File: src/rtl/io_bus_arbiter.sv
// Shares the AVR I/O register bus between the CPU core and a secondary master (DMA/debug).
// The CPU has priority; a starved secondary access is forced through with a one-cycle core stall.
module io_bus_arbiter #(
  parameter int MAX_WAIT = 15
) (
  input  logic       clk_i,
  input  logic       rst_i,
  input  logic [5:0] cpu_adr_i,
  input  logic [7:0] cpu_data_i,
  input  logic       cpu_re_i,
  input  logic       cpu_we_i,
  input  logic       cpu_ena_i,
  output logic [7:0] cpu_data_o,
  output logic       cpu_sel_o,
  output logic       cpu_stall_o,
  input  logic       dma_req_i,
  input  logic [5:0] dma_adr_i,
  input  logic [7:0] dma_data_i,
  input  logic       dma_we_i,
  output logic       dma_ack_o,
  output logic [7:0] dma_data_o,
  output logic       dma_hit_o,
  output logic [5:0] dev_adr_o,
  output logic [7:0] dev_data_o,
  output logic       dev_re_o,
  output logic       dev_we_o,
  output logic       dev_ena_o,
  input  logic [7:0] dev_data_i,
  input  logic       dev_sel_i
);

  localparam logic [7:0] MAX_W = 8'(MAX_WAIT);

  typedef enum logic [1:0] {IDLE, WAIT, ACK} state_t;

  state_t     state, state_nxt;
  logic [5:0] dma_adr_r;
  logic [7:0] dma_data_r;
  logic       dma_we_r;
  logic [7:0] wait_cnt;
  logic       free, force_acc, grant, latch;

  // Arbitration: CPU strobes mark the bus busy even when cpu_ena_i is low
  always_comb begin
    free      = !(cpu_re_i | cpu_we_i);
    force_acc = (wait_cnt == MAX_W);
    grant     = (state == WAIT) && (free || force_acc);
    latch     = (state == IDLE) && dma_req_i;
  end

  always_comb begin
    state_nxt = state;
    case (state)
      IDLE:    if (dma_req_i) state_nxt = WAIT;
      WAIT:    if (grant) state_nxt = ACK;
      ACK:     state_nxt = IDLE;
      default: state_nxt = IDLE;
    endcase
  end

  always_ff @(posedge clk_i) begin
    if (rst_i) state <= IDLE;
    else       state <= state_nxt;
  end

  // Completion side: ack pulse, wait counter and registered read result
  always_ff @(posedge clk_i) begin
    if (rst_i) begin
      wait_cnt   <= 8'd0;
      dma_ack_o  <= 1'b0;
      dma_data_o <= 8'd0;
      dma_hit_o  <= 1'b0;
    end else begin
      dma_ack_o <= grant;
      if (latch) begin
        wait_cnt <= 8'd0;
      end else if ((state == WAIT) && !grant && (wait_cnt != MAX_W)) begin
        wait_cnt <= wait_cnt + 8'd1;
      end
      if (grant && !dma_we_r) begin
        dma_data_o <= dev_data_i;
        dma_hit_o  <= dev_sel_i;
      end
    end
  end

  // Request capture: the master may change its inputs once the request is latched
  always_ff @(posedge clk_i) begin
    if (latch) begin
      dma_adr_r  <= dma_adr_i;
      dma_data_r <= dma_data_i;
      dma_we_r   <= dma_we_i;
    end
  end

  always_comb begin
    dev_adr_o  = cpu_adr_i;
    dev_data_o = cpu_data_i;
    dev_re_o   = cpu_re_i;
    dev_we_o   = cpu_we_i;
    dev_ena_o  = cpu_ena_i;
    if (grant) begin
      dev_adr_o  = dma_adr_r;
      dev_data_o = dma_data_r;
      dev_re_o   = !dma_we_r;
      dev_we_o   = dma_we_r;
      dev_ena_o  = 1'b1;
    end
  end

  assign cpu_data_o  = dev_data_i;
  assign cpu_sel_o   = dev_sel_i & !grant;
  assign cpu_stall_o = grant & !free;

endmodule

File: config.mk
export PLATFORM = asap7
export DESIGN_NAME = io_bus_arbiter
export DESIGN_NICKNAME = d
export VERILOG_FILES = /design/src/rtl/io_bus_arbiter.sv
export SDC_FILE = /design/constraint.sdc
export NUM_CORES = 1
export LEC_CHECK = 0
export ABC_CLOCK_PERIOD_IN_PS = 510
export BUFFER_PORTS_ARGS = -buffer_cell BUFx2_ASAP7_75t_R
export CAP_MARGIN = 20
export CORE_AREA = 0.5 0.5 7.8 8
export CORNER = TC
export CTS_CLUSTER_SIZE = 20
export DETAILED_ROUTE_END_ITERATION = 8
export DIE_AREA = 0 0 8.3 8.5
export PLACE_DENSITY = 0.86
export SYNTH_ARGS = -nofsm -noshare
export SYNTH_HDL_FRONTEND = slang
export SYNTH_SLANG_ARGS = --single-unit
File: constraint.sdc
# times in ps, capacitances in fF
create_clock -name clk_i -period 510 [get_ports clk_i]
set_clock_uncertainty 15 [all_clocks]
set_input_delay 25.5 -clock clk_i [delete_from_list [all_inputs] [get_ports clk_i]]
set_output_delay 25.5 -clock clk_i [all_outputs]
set_load 2 [all_outputs]
File: asap7_excerpts/config.mk
# Some lines of asap7/config.mk
# A value set with ?= is a default, which the design's own settings replace.
export DONT_USE_CELLS          = *x1p*_ASAP7* *xp*_ASAP7*
export DONT_USE_CELLS          += SDF* ICG*
export PLACE_DENSITY ?= 0.60
export MIN_ROUTING_LAYER       ?= M2
export MIN_CLK_ROUTING_LAYER   ?= M4
export MAX_ROUTING_LAYER       ?= M7
File: asap7_excerpts/tech.lef
# Some lines of asap7/lef/asap7_tech_1x_201209.lef
LAYER M1
  TYPE ROUTING ;
  DIRECTION VERTICAL ;
  PITCH 0.036 ;
  WIDTH 0.018 ;
END M1
LAYER M2
  TYPE ROUTING ;
  DIRECTION HORIZONTAL ;
  WIDTH 0.018 ;
  PITCH 0.045 0.036 ;
END M2
LAYER M3
  TYPE ROUTING ;
  DIRECTION VERTICAL ;
  PITCH 0.036 ;
  WIDTH 0.018 ;
END M3
LAYER M4
  TYPE ROUTING ;
  DIRECTION HORIZONTAL ;
  PITCH 0.048 ;
  WIDTH 0.024 ;
END M4
LAYER M5
  TYPE ROUTING ;
  DIRECTION VERTICAL ;
  PITCH 0.048 ;
  WIDTH 0.024 ;
END M5
LAYER M6
  TYPE ROUTING ;
  DIRECTION HORIZONTAL ;
  PITCH 0.064 ;
  WIDTH 0.032 ;
END M6
LAYER M7
  TYPE ROUTING ;
  DIRECTION VERTICAL ;
  PITCH 0.064 ;
  WIDTH 0.032 ;
  TYPE ROUTING ;
  DIRECTION VERTICAL ;
END M7
# Some lines of asap7/lef/asap7sc7p5t_28_R_1x_220121a.lef
SITE asap7sc7p5t
  CLASS CORE ;
  SIZE 0.054 BY 0.270 ;
END asap7sc7p5t
File: asap7_excerpts/setRC.tcl
# Some lines of asap7/setRC.tcl
# Resistance in kohm and capacitance in fF, per um of wire. Final timing uses extracted values instead.
set_layer_rc -layer M2 -resistance 4.62311E-02 -capacitance 1.84542E-01
set_layer_rc -layer M3 -resistance 3.63251E-02 -capacitance 1.53955E-01
set_layer_rc -layer M4 -resistance 2.03083E-02 -capacitance 1.89434E-01
set_layer_rc -layer M5 -resistance 1.93005E-02 -capacitance 1.71593E-01
set_layer_rc -layer M6 -resistance 1.18619E-02 -capacitance 1.76146E-01
set_layer_rc -layer M7 -resistance 1.25311E-02 -capacitance 1.47030E-01
set_wire_rc -signal -resistance 3.23151E-02 -capacitance 1.73323E-01
set_wire_rc -clock -resistance 5.13971E-02 -capacitance 1.44549E-01
File: asap7_excerpts/cells.lib
/* Excerpt of the cell library that the flow read, with its values unchanged. It holds, for a
   selection of cell families, the type with the most total area after synthesis (run 1). It also
   covers part of the worst setup path after synthesis (run 1). Delay tables are given for some arcs
   of that path. The other tables are samples, cut to their first index points. Units and nominal
   conditions, the same in each file, are given once. Other cells, attributes and tables are
   omitted. */
/* asap7/lib/NLDM/asap7sc7p5t_AO_RVT_TT_nldm_211120.lib.gz */
library (asap7sc7p5t_AO_RVT_TT_nldm_211120) {
  delay_model : table_lookup;
  capacitive_load_unit (1,ff);
  leakage_power_unit : "1pW";
  time_unit : "1ps";
  voltage_unit : "1V";
  input_threshold_pct_fall : 50;
  input_threshold_pct_rise : 50;
  nom_temperature : 25;
  nom_voltage : 0.7;
  output_threshold_pct_fall : 50;
  output_threshold_pct_rise : 50;
  slew_lower_threshold_pct_fall : 10;
  slew_lower_threshold_pct_rise : 10;
  slew_upper_threshold_pct_fall : 90;
  slew_upper_threshold_pct_rise : 90;
  operating_conditions (PVT_0P7V_25C) {
    process : 1;
    temperature : 25;
    voltage : 0.7;
  }
  power_lut_template (power_template_7x7_x1) {
    variable_1 : input_transition_time;
    variable_2 : total_output_net_capacitance;
  }
  cell (AO21x1_ASAP7_75t_R) {
    area : 0.08748;
    leakage_power () {
      value : 121.333;
    }
    pin (Y) {
      direction : output;
      function : "(A1 * A2) + (B)";
      max_capacitance : 46.08;
      internal_power () {
        related_pin : "B";
        when : "(!A1 * !A2)";
        rise_power (power_template_7x7_x1) {
          index_1 ("5, 10");
          index_2 ("0.72, 1.44, 2.88");
          values ( \
            "0.101072, 0.105126, 0.108445", \
            "0.096912, 0.100737, 0.104178" \
          );
        }
      }
    }
    pin (A1) {
      direction : input;
      capacitance : 0.556025;
    }
    pin (A2) {
      direction : input;
      capacitance : 0.57002;
    }
    pin (B) {
      direction : input;
      capacitance : 0.570737;
    }
  }
}
/* asap7/lib/NLDM/asap7sc7p5t_INVBUF_RVT_TT_nldm_220122.lib.gz */
library (asap7sc7p5t_INVBUF_RVT_TT_nldm_211120) {
  lu_table_template (delay_template_7x7_x1) {
    variable_1 : input_net_transition;
    variable_2 : total_output_net_capacitance;
  }
  cell (BUFx6f_ASAP7_75t_R) {
    area : 0.1458;
    pin (Y) {
      direction : output;
      function : "A";
      max_capacitance : 184.32;
      timing () {
        related_pin : "A";
        timing_sense : positive_unate;
        timing_type : combinational;
        cell_rise (delay_template_7x7_x1) {
          index_1 ("5, 10, 20, 40, 80, 160, 320");
          index_2 ("2.88, 5.76, 11.52, 23.04, 46.08, 92.16, 184.32");
          values ( \
            "14.6889, 17.1104, 21.3629, 29.3102, 44.8283, 75.684, 137.297", \
            "16.4199, 18.8364, 23.095, 31.0416, 46.5694, 77.4367, 139.047", \
            "19.7255, 22.1322, 26.3731, 34.3126, 49.7557, 80.5637, 142.182", \
            "24.7103, 27.1907, 31.4782, 39.4574, 54.9336, 85.8037, 147.427", \
            "31.5073, 34.1041, 38.4662, 46.4557, 61.9693, 92.7839, 154.335", \
            "40.4254, 43.3018, 47.886, 55.9021, 71.342, 102.21, 164.215", \
            "51.7087, 55.0676, 60.1395, 68.4044, 83.7605, 114.497, 176.085" \
          );
        }
      }
    }
    pin (A) {
      direction : input;
      capacitance : 1.20287;
    }
  }
}
/* asap7/lib/NLDM/asap7sc7p5t_SEQ_RVT_TT_nldm_220123.lib */
library (asap7sc7p5t_SEQ_RVT_TT_nldm_220123) {
  lu_table_template (delay_template_7x7) {
    variable_1 : input_net_transition;
    variable_2 : total_output_net_capacitance;
  }
  power_lut_template (passive_power_template_7x1) {
    variable_1 : input_transition_time;
  }
  cell (DFFHQNx1_ASAP7_75t_R) {
    area : 0.2916;
    leakage_power () {
      value : 229.737;
    }
    pin (QN) {
      direction : output;
      function : "IQN";
      max_capacitance : 46.08;
      timing () {
        related_pin : "CLK";
        timing_sense : non_unate;
        timing_type : rising_edge;
        cell_rise (delay_template_7x7) {
          index_1 ("5, 10, 20, 40, 80, 160, 320");
          index_2 ("0.72, 1.44, 2.88, 5.76, 11.52, 23.04, 46.08");
          values ( \
            "46.8856, 51.7585, 59.6949, 73.0025, 96.6372, 142.289, 233.065", \
            "48.6113, 53.4897, 61.4278, 74.7336, 98.3684, 144.016, 234.801", \
            "51.8696, 56.7494, 64.6866, 77.9935, 101.628, 147.28, 238.056", \
            "57.2704, 62.1524, 70.0953, 83.3979, 107.046, 152.682, 243.462", \
            "64.7174, 69.5804, 77.5282, 90.8352, 114.478, 160.117, 250.894", \
            "74.8327, 79.7006, 87.6505, 100.964, 124.6, 170.263, 261.046", \
            "88.0252, 92.9301, 100.866, 114.184, 137.832, 183.475, 274.383" \
          );
        }
      }
    }
    pin (CLK) {
      direction : input;
      capacitance : 0.474736;
      internal_power () {
        when : "(!D * !QN)";
        fall_power (passive_power_template_7x1) {
          index_1 ("5, 10");
          values ( \
            "0.573837, 0.570405" \
          );
        }
      }
    }
    pin (D) {
      direction : input;
      capacitance : 0.558822;
    }
    ff (IQN,IQNN) {
      clocked_on : "CLK";
      next_state : "!D";
    }
  }
}
/* asap7/lib/NLDM/asap7sc7p5t_SIMPLE_RVT_TT_nldm_211120.lib.gz */
library (asap7sc7p5t_SIMPLE_RVT_TT_nldm_211120) {
  cell (AND3x1_ASAP7_75t_R) {
    area : 0.08748;
    leakage_power () {
      value : 100.76;
    }
    pin (Y) {
      direction : output;
      function : "(A * B * C)";
      max_capacitance : 46.08;
    }
    pin (A) {
      direction : input;
      capacitance : 0.589755;
    }
    pin (B) {
      direction : input;
      capacitance : 0.553015;
    }
    pin (C) {
      direction : input;
      capacitance : 0.55229;
    }
  }
  cell (NOR2x1_ASAP7_75t_R) {
    area : 0.08748;
    leakage_power () {
      value : 82.0628;
    }
    pin (Y) {
      direction : output;
      function : "(!A * !B)";
      max_capacitance : 46.08;
    }
    pin (A) {
      direction : input;
      capacitance : 1.00136;
    }
    pin (B) {
      direction : input;
      capacitance : 1.01718;
    }
  }
}
**Yosys cells after proc, flatten, opt, wreduce, memory -nomap -nowiden**

Index checks and enable logic that the tools add are counted.

- Flip-flop bits (word level): 35
- Word-level logic and storage cells: 37
- Bits of input ports: 44

- Equal/unequal tests: 5
- Add/sub/neg operators: 1
- Bitwise logic cells: 3
- Reductions and logical operators: 12
- Mux-type cells: 8

Operators by type and width:

| kind | number |
|---|---|
| adder 8 x 1 -> 8 bit, second input constant | 1 |
| == test 8 x 4 -> 1 bit, second input constant | 1 |
| 2-to-1 mux 8 bit | 1 |
| inequality test 8 x 4 -> 1 bit, second input constant | 1 |
| 2-to-1 mux 6 bit | 1 |
| logical AND 1 bit | 5 |
| 2-to-1 mux 2 bit | 2 |
| inequality test 2 bit, second input constant | 2 |
| one-hot mux 2 bit (2 select lines) | 1 |
| zero test 1 bit | 3 |
| 2-to-1 mux 1 bit | 3 |
| bitwise AND 1 bit | 2 |
| == test 2 x 1 -> 1 bit, second input constant | 1 |
| zero test 2 bit | 1 |
| AND reduction 2 bit | 1 |
| OR reduction 2 bit | 1 |
| logical OR 1 bit | 1 |
| bitwise OR 1 bit | 1 |

**Depth between registers and ports, before layout**

Gate-level depths: netlist (run 1).

- Word-level depth: 7
- Mapped depth: 6

**Worst setup path after synthesis (run 1)**

Ideal clock, no wire load.

- Kind: flip-flop to output port
- Start: register wait_cnt[4]
- End: output port dev_adr_o[0]
- Cell stages (with the launch flop): 7
- Setup slack: 238.4 ps
- Path buffers: 2
- Arrival time: 231.1 ps
- Cells stage by stage: DFFHQNx1 > AND4x2 > AO32x1 > BUFx6f > NAND2x2 > BUFx6f > AO21x2

- Word-level cells in the longest chain between the ends: 4

Ends and longest elaborated chain:

| what | line | text |
|---|---|---|
| from (decl) | 40 | `logic [7:0] wait_cnt;` |
| from (signal assigned) | 78 | `wait_cnt <= wait_cnt + 8'd1;` |
| == test 8 x 4 -> 1 bit | 46 | `force_acc = (wait_cnt == MAX_W);` |
| logical OR 1 bit | 47 | `grant = (state == WAIT) && (free \|\| force_acc);` |
| logical AND 1 bit | 47 |  |
| 2-to-1 mux 6 bit | 102 | `if (grant) begin` |
| to (decl) | 23 | `output logic [5:0] dev_adr_o,` |

No other way between the ends.

**Final worst setup path (run 1)**

- Start: register wait_cnt[4]
- End: output port dev_adr_o[1]

Same word-level chain as after synthesis.

**The excerpt's cells in the synthesized netlist (run 1)**

Instances and area:

| library cell | number | area (um^2) |
|---|---|---|
| DFFHQNx1 | 35 | 10.206 |
| AO21x1 | 34 | 2.974 |
| AND3x1 | 23 | 2.012 |
| NOR2x1 | 20 | 1.750 |
| BUFx6f | 5 | 0.729 |
| other types (20) | 95 | 7.888 |
| total | 212 | 25.559 |

**Cell delays on the worst setup path before layout (run 1)**

Ideal clock, no wire load.

- Kind: flip-flop to output port
- Launch clock arrival: 0.0 ps

Arcs:

| library cell | timing arc | edge in and out | input slew (ps) | fanout | load (fF) | cell delay (ps) |
|---|---|---|---|---|---|---|
| DFFHQNx1 | CLK -> QN | rise -> rise | 0.0 | 5 | 3.59 | 61.2 |
| AND4x2 | B -> Y | rise -> rise | 43.0 | 4 | 2.72 | 47.1 |
| AO32x1 | A3 -> Y | rise -> rise | 23.0 | 2 | 1.74 | 31.3 |
| BUFx6f | A -> Y | rise -> rise | 22.2 | 10 | 9.05 | 25.1 |
| NAND2x2 | B -> Y | rise -> fall | 17.7 | 7 | 4.62 | 15.4 |
| BUFx6f | A -> Y | fall -> fall | 21.1 | 10 | 6.11 | 24.0 |
| AO21x2 | A2 -> Y | fall -> fall | 11.8 | 1 | 2.00 | 26.9 |

- Arrival time: 231.1 ps
- Data required time: 469.5 ps
- Setup slack: 238.4 ps

==> results of run 1 <==
-- synth_stat cells, types with 2 or more instances --
cell	n	area share, %
AND2x2	5	1.7
OR3x1	4	1.4
AND3x1	23	7.9
OR4x1	2	0.80
AO21x2	8	3.2
BUFx6f	5	2.9
NAND2x2	2	1.1
OR5x1	2	0.91
AO21x1	34	12
OAI21x1	4	1.8
NOR2x1	20	6.8
OA211x2	12	5.5
DFFHQNx1	35	40
INVx1	32	5.5
BUFx2	14	4.0
-- worst min-delay path, cell delays in order --
cell and delay [ps]:
BUFx2 15, BUFx2 18, OA211x2 30
-- sequential cells by signal (all words and copies together), names as in the netlist --
name / flops
dma_we_r: 1
dma_ack_o: 1
dma_hit_o: 1
dma_adr_r: 6
wait_cnt: 8
state: 2
dma_data_o: 8
dma_data_r: 8
-- stage by stage --
stage                     cell area [µm²]  std cells
after detailed placement             31.3        328
final                                34.9        376
after floorplan                      25.6        212
after CTS                            34.9        376
after global placement               31.3        328
after global routing                 34.9        376
-- layout make-up --
type / count / area share, %
tap: 54 / 4.52
timing repair buffer: 122 / 25.6
inverter: 32 / 4.01
sequential: 35 / 29.3
multi-input combinational: 125 / 34.7
clock buffer: 7 / 1.59
clock inverter: 1 / 0.293
-- where the power goes --
group          total [mW]  switching, mW  internal, mW
logic              0.0464         0.0215        0.0249
clock network      0.0445         0.0278        0.0167
registers          0.0946        0.00468        0.0899
total               0.186         0.0540         0.132
-- kinds of logic (layout without fill, tap and decap cells) --
kind of cell	after synthesis	count (layout)	share of synthesized area, %
compound gates	62	62	24.4
simple gates	62	62	22.4
buf+inv	52	162	12.7
flops	35	35	39.9
xor+xnor	1	1	0.627
-- final timing paths --
check               from           end  slack (ps)  depth (start not counted)
max          wait_cnt[4]  dev_adr_o[1]          96                          6
min            dev_sel_i     dma_hit_o           3                          3
max reg2reg  wait_cnt[4]     dma_ack_o         206                          4
min reg2reg  wait_cnt[3]   wait_cnt[3]          42                          1
-- per-layer routing --
| layer | GRT usage, % | up-vias | share of wire (%) |
|---|---|---|---|
| M2 | 19.9 | 1071 | 35 |
| M5 | 2.75 | 0 | 4.0 |
| M4 | 4.72 | 33 | 11 |
| M1 | - | 918 | - |
| M7 | 0 | - | 0 |
| M6 | 0 | 0 | 0 |
| M3 | 22.1 | 144 | 49 |
==> summary.md, run 1 <==
| Metric | Value |
|---|---|
| Buf/Inv on CP | `2` |
| Post-layout util | `66.1%` |
| Top Family by Delay on Critical Path | `compound AO/OA/AOI/OAI gates` |
| Vias/cell | `5.76` |
| Power Total | `0.186 mW` |
| Detailed placement HPWL | `369 µm` |
| Antenna diodes | `0` |
| Synthesis Warnings | `1` |
| Setup repair bufs after CTS | `0` |
| Worst path cell trace | `AND4x2, AO32x1, BUFx3, AND3x1, AO21x1, BUFx2` |
| Pleak | `29.9 nW` |
| Endpoints failing hold | `0` |
| DIE AREA | `70.6 µm²` |
| Status | `finished clean` |
| Yosys cell types | `25` |
| Asr flop ratio synth | `0%` |
| Register area | `10.2 µm²` |
| Multi-input gate area | `12.1 µm²` |
| Final setup viols | `0` |
| Post-Route WL | `545 µm` |
| WL M2 | `193 µm` |
| Chip height | `8.50 µm` |
| Slew margin rel. | `63.2%` |
| CP max FO | `16` |
| Hold WC Path Type | `in2reg` |
| Worst-Skew Late Latency | `52 ps` |
| Grt ovf | `0` |
| Post-CTS resize count | `0` |
| Crit-path max cell delay | `73 ps` |
| Inserted Clock Buffers | `5` |
| DR WL M4 | `61 µm` |
| Global-route usage over all layers | `10.3%` |
| Num rows | `27` |
| H-tree depth | `2` |
| DR vias | `2166` |
| Die width | `8.30 µm` |
| CTS sink count | `35` |
| Slew at the pin with the worst max-slew slack | `118 ps` |
| Worst path required time | `470 ps` |
| DRC | `0` |
| Most frequent cells in the layout | `BUFx2 (126), DFFHQNx1 (35), AO21x1 (34)` |
| DRT Pass-1 Iters | `3` |
| Most common cell after layout, fill and taps aside | `BUFx2` |
| Clock transition at path regs | `34 ps` |
| Layout net count | `365` |
| Crit start category | `flip-flop` |
| DRT iter0 DRCs | `60` |
| Io pins | `81` |
| Pre-CTS setup slack | `163 ps` |
| Fillcell total | `272` |
| Slowest CP cell | `DFFHQNx1` |
| Netlist Area Pre-Place | `25.6 µm²` |
| Final period util | `81.1%` |
| Routed wire per std cell | `1.45 µm` |
| Worst Setup Slack, final | `96.4 ps` |
| Primary FF master, synth | `DFFHQNx1` |
| Clock Tree Buf Depth | `2` |
| Critical setup path kind | `reg2out` |
| Root Driver | `BUFx2` |
| Syn Nets | `256` |
| Gpl congestion | `0.525` |
| DRT antenna net count | `0` |
| Fmax | `2.42 GHz` |
| CTS tree | `done` |
| First-pass GRT wire length | `901 µm` |
| Avg Cell Area, Syn | `0.121 µm²` |
| Largest net degree at the start of global routing | `32` |
| Vias in the first global route | `2202` |
| Power density cells | `5320 mW/mm²` |
| Hold_ws | `3.24 ps` |
| Setup_tns | `0 ps` |
| Crit end category | `primary output` |
| Number of synthesized register bits | `35` |
| M3 wire length | `268 µm` |
| Data arrival, critical path | `373 ps` |
| Maxcap violations | `0` |
| Period minus WS final | `414 ps` |
| Fin. max-slew vios | `0` |
| Register area share after synthesis | `39.9%` |
| Layout area overhead | `36.5%` |
| PortBufs | `80` |
| Core area | `52.8 µm²` |
| Starting Density | `48.5%` |
| Syn Inst Count | `212` |
| RSZ-0062 raised after global routing | `false` |
| VDD IR max | `1360 µV` |
| # hold bufs at CTS | `40` |
| Fraction of layout cells with a size suffix above 1 | `50.3%` |
Note: power is estimated with default switching activity, not from simulation.
==> run 2: changes to the inputs <==
==> config.mk (replaced) <==
export PLATFORM = asap7
export DESIGN_NAME = io_bus_arbiter
export DESIGN_NICKNAME = d
export VERILOG_FILES = /design/src/rtl/io_bus_arbiter.sv
export SDC_FILE = /design/constraint.sdc
export NUM_CORES = 1
export LEC_CHECK = 0
export ABC_CLOCK_PERIOD_IN_PS = 370
export BUFFER_PORTS_ARGS = -buffer_cell BUFx2_ASAP7_75t_R
export CAP_MARGIN = 20
export CORE_AREA = 0.5 0.5 8.2 8.4
export CORNER = TC
export CTS_CLUSTER_SIZE = 20
export DETAILED_ROUTE_END_ITERATION = 8
export DIE_AREA = 0 0 8.7 8.9
export PLACE_DENSITY = 0.82
export SYNTH_ARGS = -nofsm -noshare
export SYNTH_HDL_FRONTEND = slang
export SYNTH_SLANG_ARGS = --single-unit
==> constraint.sdc (replaced) <==
# times in ps, capacitances in fF
create_clock -name clk_i -period 370 [get_ports clk_i]
set_clock_uncertainty 15 [all_clocks]
set_input_delay 18.5 -clock clk_i [delete_from_list [all_inputs] [get_ports clk_i]]
set_output_delay 18.5 -clock clk_i [all_outputs]
set_load 2 [all_outputs]
==> run 2 against run 1 <==
Effect of this change: via count grew 9.2%; power grew 56%; flip-flop and latch count is the same; highest routed layer unchanged; register-to-register slack lost 140 ps; worst hold slack gained 4.6 ps; clock power grew 87%; worst setup slack lost 82 ps; non-clock buffer count grew 31; routed wire length grew 4.0%; critical path depth is the same; final cell count grew 9.3%.
==> summary.md, run 2 (same netlist as run 1, synthesis figures left out) <==
| Metric | Value |
|---|---|
| Status | `finished clean` |
| Most frequent cells in the layout | `BUFx2 (149), DFFHQNx1 (35), AO21x1 (34)` |
| Worst-Skew Late Latency | `53 ps` |
| First-pass GRT wire length | `922 µm` |
| Fraction of layout cells with a size suffix above 1 | `55.0%` |
| Clock Tree Buf Depth | `2` |
| Data arrival, critical path | `322 ps` |
| Maxcap violations | `0` |
| Largest net degree at the start of global routing | `32` |
| Detailed placement HPWL | `365 µm` |
| Final setup viols | `0` |
| Die width | `8.70 µm` |
| Layout net count | `396` |
| Routed wire per std cell | `1.38 µm` |
| Root Driver | `BUFx2` |
| Critical setup path kind | `reg2out` |
| VDD IR max | `1680 µV` |
| H-tree depth | `2` |
| DRC | `0` |
| Setup_tns | `0 ps` |
| Most common cell after layout, fill and taps aside | `BUFx2` |
| Period minus WS final | `356 ps` |
| Pre-CTS setup slack | `40.9 ps` |
| DRT iter0 DRCs | `58` |
| PortBufs | `80` |
| Post-Route WL | `567 µm` |
| Global-route usage over all layers | `9.32%` |
| Clock transition at path regs | `35 ps` |
| Grt ovf | `0` |
| Crit-path max cell delay | `71 ps` |
| Slew at the pin with the worst max-slew slack | `94.3 ps` |
| Antenna diodes | `0` |
| Layout area overhead | `47.3%` |
| Fmax | `2.81 GHz` |
| Crit start category | `flip-flop` |
| Fillcell total | `321` |
| Fin. max-slew vios | `0` |
| Worst Setup Slack, final | `14.1 ps` |
| Crit end category | `primary output` |
| Pleak | `33.2 nW` |
| Multi-input gate area | `12.1 µm²` |
| Non-filler instance count after layout | `411` |
| DRT Pass-1 Iters | `3` |
| Top Registers | `dma_data_o (8), dma_data_r (8), wait_cnt (8)` |
| DIE AREA | `77.4 µm²` |
| Register area | `10.2 µm²` |
| Starting Density | `42.9%` |
| Slew margin rel. | `70.5%` |
| Gpl congestion | `0.519` |
| RSZ-0062 raised after global routing | `false` |
| Num rows | `29` |
| Io pins | `81` |
| Power density cells | `7660 mW/mm²` |
| CTS sink count | `35` |
| Vias in the first global route | `2215` |
| CTS tree | `done` |
| Vias/cell | `5.75` |
| Slowest CP cell | `DFFHQNx1` |
| DR vias | `2365` |
| CP max FO | `10` |
| DRT antenna net count | `0` |
| Core area | `59.6 µm²` |
| Chip height | `8.90 µm` |
| Inserted Clock Buffers | `5` |
| Final period util | `96.2%` |
| Worst path cell trace | `AND4x2, AO32x2, BUFx3, AND3x1, AO21x2, BUFx2` |
| Hold WC Path Type | `in2reg` |
| Endpoints failing hold | `0` |
| Placed cells | `333` |
| Worst path required time | `337 ps` |
[run 2: timing repair]
item | 4_1_cts | 5_1_grt
resized for setup | 1 | 0
hold endpoints to repair | 33 | 0
setup buffers | 0 | 6
pin swaps | 0 | 1
setup endpoints to repair | 18 | 15
hold buffers | 64 | 0
gates cloned | 0 | 0
[run 2: layout make-up]
class / instances / area share [%]
Multi-Input combinational cell: 125 / 32.2
Timing Repair Buffer: 153 / 30.0
Sequential cell: 35 / 27.1
Tap cell: 58 / 4.49
Inverter: 32 / 3.72
Clock buffer: 6 / 2.13
Clock inverter: 2 / 0.387
[run 2: path summary, 6_finish.rpt]
path	from	end	slack, ps	depth (start not counted)
max	wait_cnt[5]	dev_data_o[4]	14	6
min	rst_i	wait_cnt[7]	8	4
max reg2reg	wait_cnt[0]	wait_cnt[4]	70	5
min reg2reg	wait_cnt[3]	wait_cnt[3]	44	1
[run 2: power by group]
part | internal [mW] | leakage [nW] | switching, mW
Combinational | 0.0425 | 24.1 | 0.0325
Sequential | 0.124 | 7.85 | 0.00621
Clock | 0.0427 | 1.21 | 0.0407
[run 2: stage by stage]
stage          util, %  area (µm²)  total power [mW]  hold slack (ps)
3_3_place_gp      52.8        31.5             0.191             28.3
2_1_floorplan        -        25.6             0.176             11.7
6_report          63.2        37.7             0.289             7.80
3_5_place_dp      52.8        31.5             0.192             28.5
5_1_grt           63.2        37.7             0.296             4.89
4_1_cts           62.3        37.1             0.287             5.50
[run 2: layer usage]
| metal | vias up | part of all wire (%) | wire (µm) | track usage [%] |
|---|---|---|---|---|
| M1 | 980 | - | - | - |
| M2 | 1218 | 37 | 209 | 18.4 |
| M3 | 139 | 50 | 281 | 19.5 |
| M4 | 28 | 10 | 57 | 4.35 |
| M5 | 0 | 3.4 | 19 | 2.94 |
| M6 | 0 | 0 | 0 | 0 |
| M7 | - | 0 | 0 | 0 |
[run 2: worst max-delay path, delay by kind of cell, from the launching register on]
family | cells | cell delay (ps)
AOI/OAI and AO/OA | 2 | 65
buffers and inverters | 2 | 55
DFF | 1 | 71
and+or+nand+nor | 2 | 75
==> run 3: changes to the inputs <==
--- a/config.mk
+++ b/config.mk
@@ -8,12 +8,12 @@
 export ABC_CLOCK_PERIOD_IN_PS = 370
 export BUFFER_PORTS_ARGS = -buffer_cell BUFx2_ASAP7_75t_R
 export CAP_MARGIN = 20
-export CORE_AREA = 0.5 0.5 8.2 8.4
+export CORE_AREA = 1.2 1.2 8.9 9.1
 export CORNER = TC
 export CTS_CLUSTER_SIZE = 20
 export DETAILED_ROUTE_END_ITERATION = 8
-export DIE_AREA = 0 0 8.7 8.9
-export PLACE_DENSITY = 0.82
+export DIE_AREA = 0 0 10.1 10.3
+export PLACE_DENSITY_LB_ADDON = 0.2
 export SYNTH_ARGS = -nofsm -noshare
 export SYNTH_HDL_FRONTEND = slang
 export SYNTH_SLANG_ARGS = --single-unit
==> run 3 against run 2 <==
Effect of this change: via count down 4.8%; highest routed layer unchanged; global-route usage fell by 2.4 points; first-iteration DRC count shrank 43%.
==> summary.md, run 3 (same netlist as run 1, synthesis figures left out) <==
| Metric | Value |
|---|---|
| First-pass GRT wire length | `955 µm` |
| Sequential Power Share | `47.3%` |
| Clock Power Share | `28.1%` |
| Post-Route WL | `568 µm` |
| DIE AREA | `104 µm²` |
| Root Driver | `BUFx2` |
| Largest net degree at the start of global routing | `23` |
| Status | `finished clean` |
| Reg2Reg Capture Point | `wait_cnt[4]` |
| DRC | `0` |
| Clock transition at path regs | `33 ps` |
| Hold_ws | `1.92 ps` |
| Worst path required time | `337 ps` |
| Most common cell after layout, fill and taps aside | `BUFx2` |
| Clock Tree Buf Depth | `2` |
| Setup_tns | `0 ps` |
| VDD IR max | `2410 µV` |
| Final setup viols | `0` |
| Layout net count | `387` |
| Net Sw Frac | `26.6%` |
| Slowest CP cell | `DFFHQNx1` |
| Maxcap violations | `0` |
| Top Family by Delay on Critical Path | `compound AO/OA/AOI/OAI gates` |
| Top Registers | `dma_data_o (8), dma_data_r (8), wait_cnt (8)` |
| Core area | `57.6 µm²` |
| Crit start category | `flip-flop` |
| Slew at the pin with the worst max-slew slack | `97.1 ps` |
| Cells on Worst Hold Path | `4` |
| Worst path cell trace | `NOR2x1, AO32x2, BUFx3, AND3x1, AO21x2, BUFx2` |
| RSZ-0062 raised after global routing | `false` |
| Internal power | `0.202 mW` |
| DRT iter0 DRCs | `33` |
| Global-route usage over all layers | `6.87%` |
| Fraction of layout cells with a size suffix above 1 | `53.5%` |
| Worst Hold Path EP | `dma_data_r[6]` |
| Num rows | `28` |
| Hold WC Path Type | `in2reg` |
| Net Switching | `0.0731 mW` |
| R2r setup slk | `67 ps` |
| Power density cells | `7490 mW/mm²` |
| Vias in the first global route | `2290` |
| DRT antenna net count | `0` |
| CP max FO | `15` |
| Endpoints failing hold | `0` |
| CTS tree | `done` |
| Fillcell total | `327` |
| Pleak | `32.3 nW` |
| Placed cells | `331` |
| Antenna diodes | `0` |
| Fin. max-slew vios | `0` |
| Crit-path max cell delay | `72 ps` |
| Period minus WS final | `355 ps` |
| Critical setup path kind | `reg2out` |
| Chip height | `10.3 µm` |
| Fmax | `2.82 GHz` |
| Data arrival, critical path | `321 ps` |
| Final period util | `95.8%` |
| Inserted Clock Buffers | `5` |
| Power Total | `0.275 mW` |
| Post-layout util | `63.9%` |
| Detailed placement HPWL | `410 µm` |
| Vias/cell | `5.66` |
| H-tree depth | `2` |
| Die width | `10.1 µm` |
| Worst hold start | `dma_data_i[6]` |
| CTS sink count | `35` |
| Crit end category | `primary output` |
| R2R Path Start | `wait_cnt[0]` |
| Slew margin rel. | `69.6%` |
| Grt ovf | `0` |
| DRT Pass-1 Iters | `3` |
| Buf/Inv on CP | `2` |
| Io pins | `81` |
| Most frequent cells in the layout | `BUFx2 (143), DFFHQNx1 (35), AO21x1 (34)` |
| DR vias | `2251` |
| Gpl congestion | `0.515` |
| Layout area overhead | `43.8%` |
| Cells on worst reg2reg path | `5` |
| PortBufs | `80` |
| Worst-Skew Late Latency | `52 ps` |
| Starting Density | `44.4%` |
| Gate power share | `24.6%` |
| Routed wire per std cell | `1.43 µm` |
| Non-filler instance count after layout | `398` |
-- run 3: cell types whose count changed in the layout (fill, tap and decap cells not counted), sizes merged --
| cell | before | now |
|---|---|---|
| BUF | 159 | 150 |
| INV | 34 | 32 |
-- run 3: timing repair --
action | in CTS | in global routing
setup buffers | 0 | 3
gates resized for setup | 1 | 0
setup endpoints to repair | 12 | 12
cloned | 0 | 0
hold endpoints to repair | 30 | 8
hold buffers | 50 | 8
-- run 3: final cells by class --
cell class	instances	area (µm²)	share of cell area [%]
multi-input cells	125	12.1	33.0
inverters	32	1.40	3.81
well taps	56	1.63	4.44
clock buffers	6	0.802	2.18
flip-flops and latches	35	10.2	27.8
repair buffers	144	10.6	28.8
-- run 3: worst max-delay path by stage --
stage / from / to / slack (ps) / cells past startpoint
2_1_floorplan: wait_cnt[4] / dev_adr_o[0] / 105 / 6
3_3_place_gp: wait_cnt[4] / dev_adr_o[0] / 59 / 6
3_5_place_dp: wait_cnt[4] / dev_adr_o[0] / 55 / 6
4_1_cts: wait_cnt[4] / dev_adr_o[0] / 9 / 6
5_1_grt: wait_cnt[0] / dev_data_o[0] / 1 / 6
6_report: wait_cnt[0] / dev_data_o[0] / 15 / 6
-- run 3: through the flow --
step | setup WS (ps) | instance area (µm²)
3_5_place_dp | 55.3 | 31.4
4_1_cts | 8.67 | 35.9
2_1_floorplan | 105 | 25.6
3_3_place_gp | 58.8 | 31.4
5_1_grt | 0.969 | 36.8
6_report | 15.5 | 36.8
-- run 3: tightest hold or removal path: stages --
cell	delay, ps
BUFx2	15
BUFx2	17
BUFx2	17
AO21x1	19
-- run 3: layer usage --
metal | wire length [µm] | GRT usage [%] | vias up
M1 | - | - | 960
M2 | 226 | 14.4 | 1139
M3 | 240 | 12.3 | 118
M4 | 72 | 4.55 | 34
M5 | 29 | 2.63 | 0
M6 | 0 | 0 | 0
M7 | 0 | 0 | -
-- run 3: power groups by stage --
stage	registers [mW]	clock network, mW	logic, mW
5_1_grt	0.131	0.0814	0.0716
2_1_floorplan	0.134	0	0.0420
3_5_place_dp	0.135	0	0.0571
3_3_place_gp	0.135	0	0.0569
4_1_cts	0.130	0.0780	0.0663
6_report	0.130	0.0775	0.0676
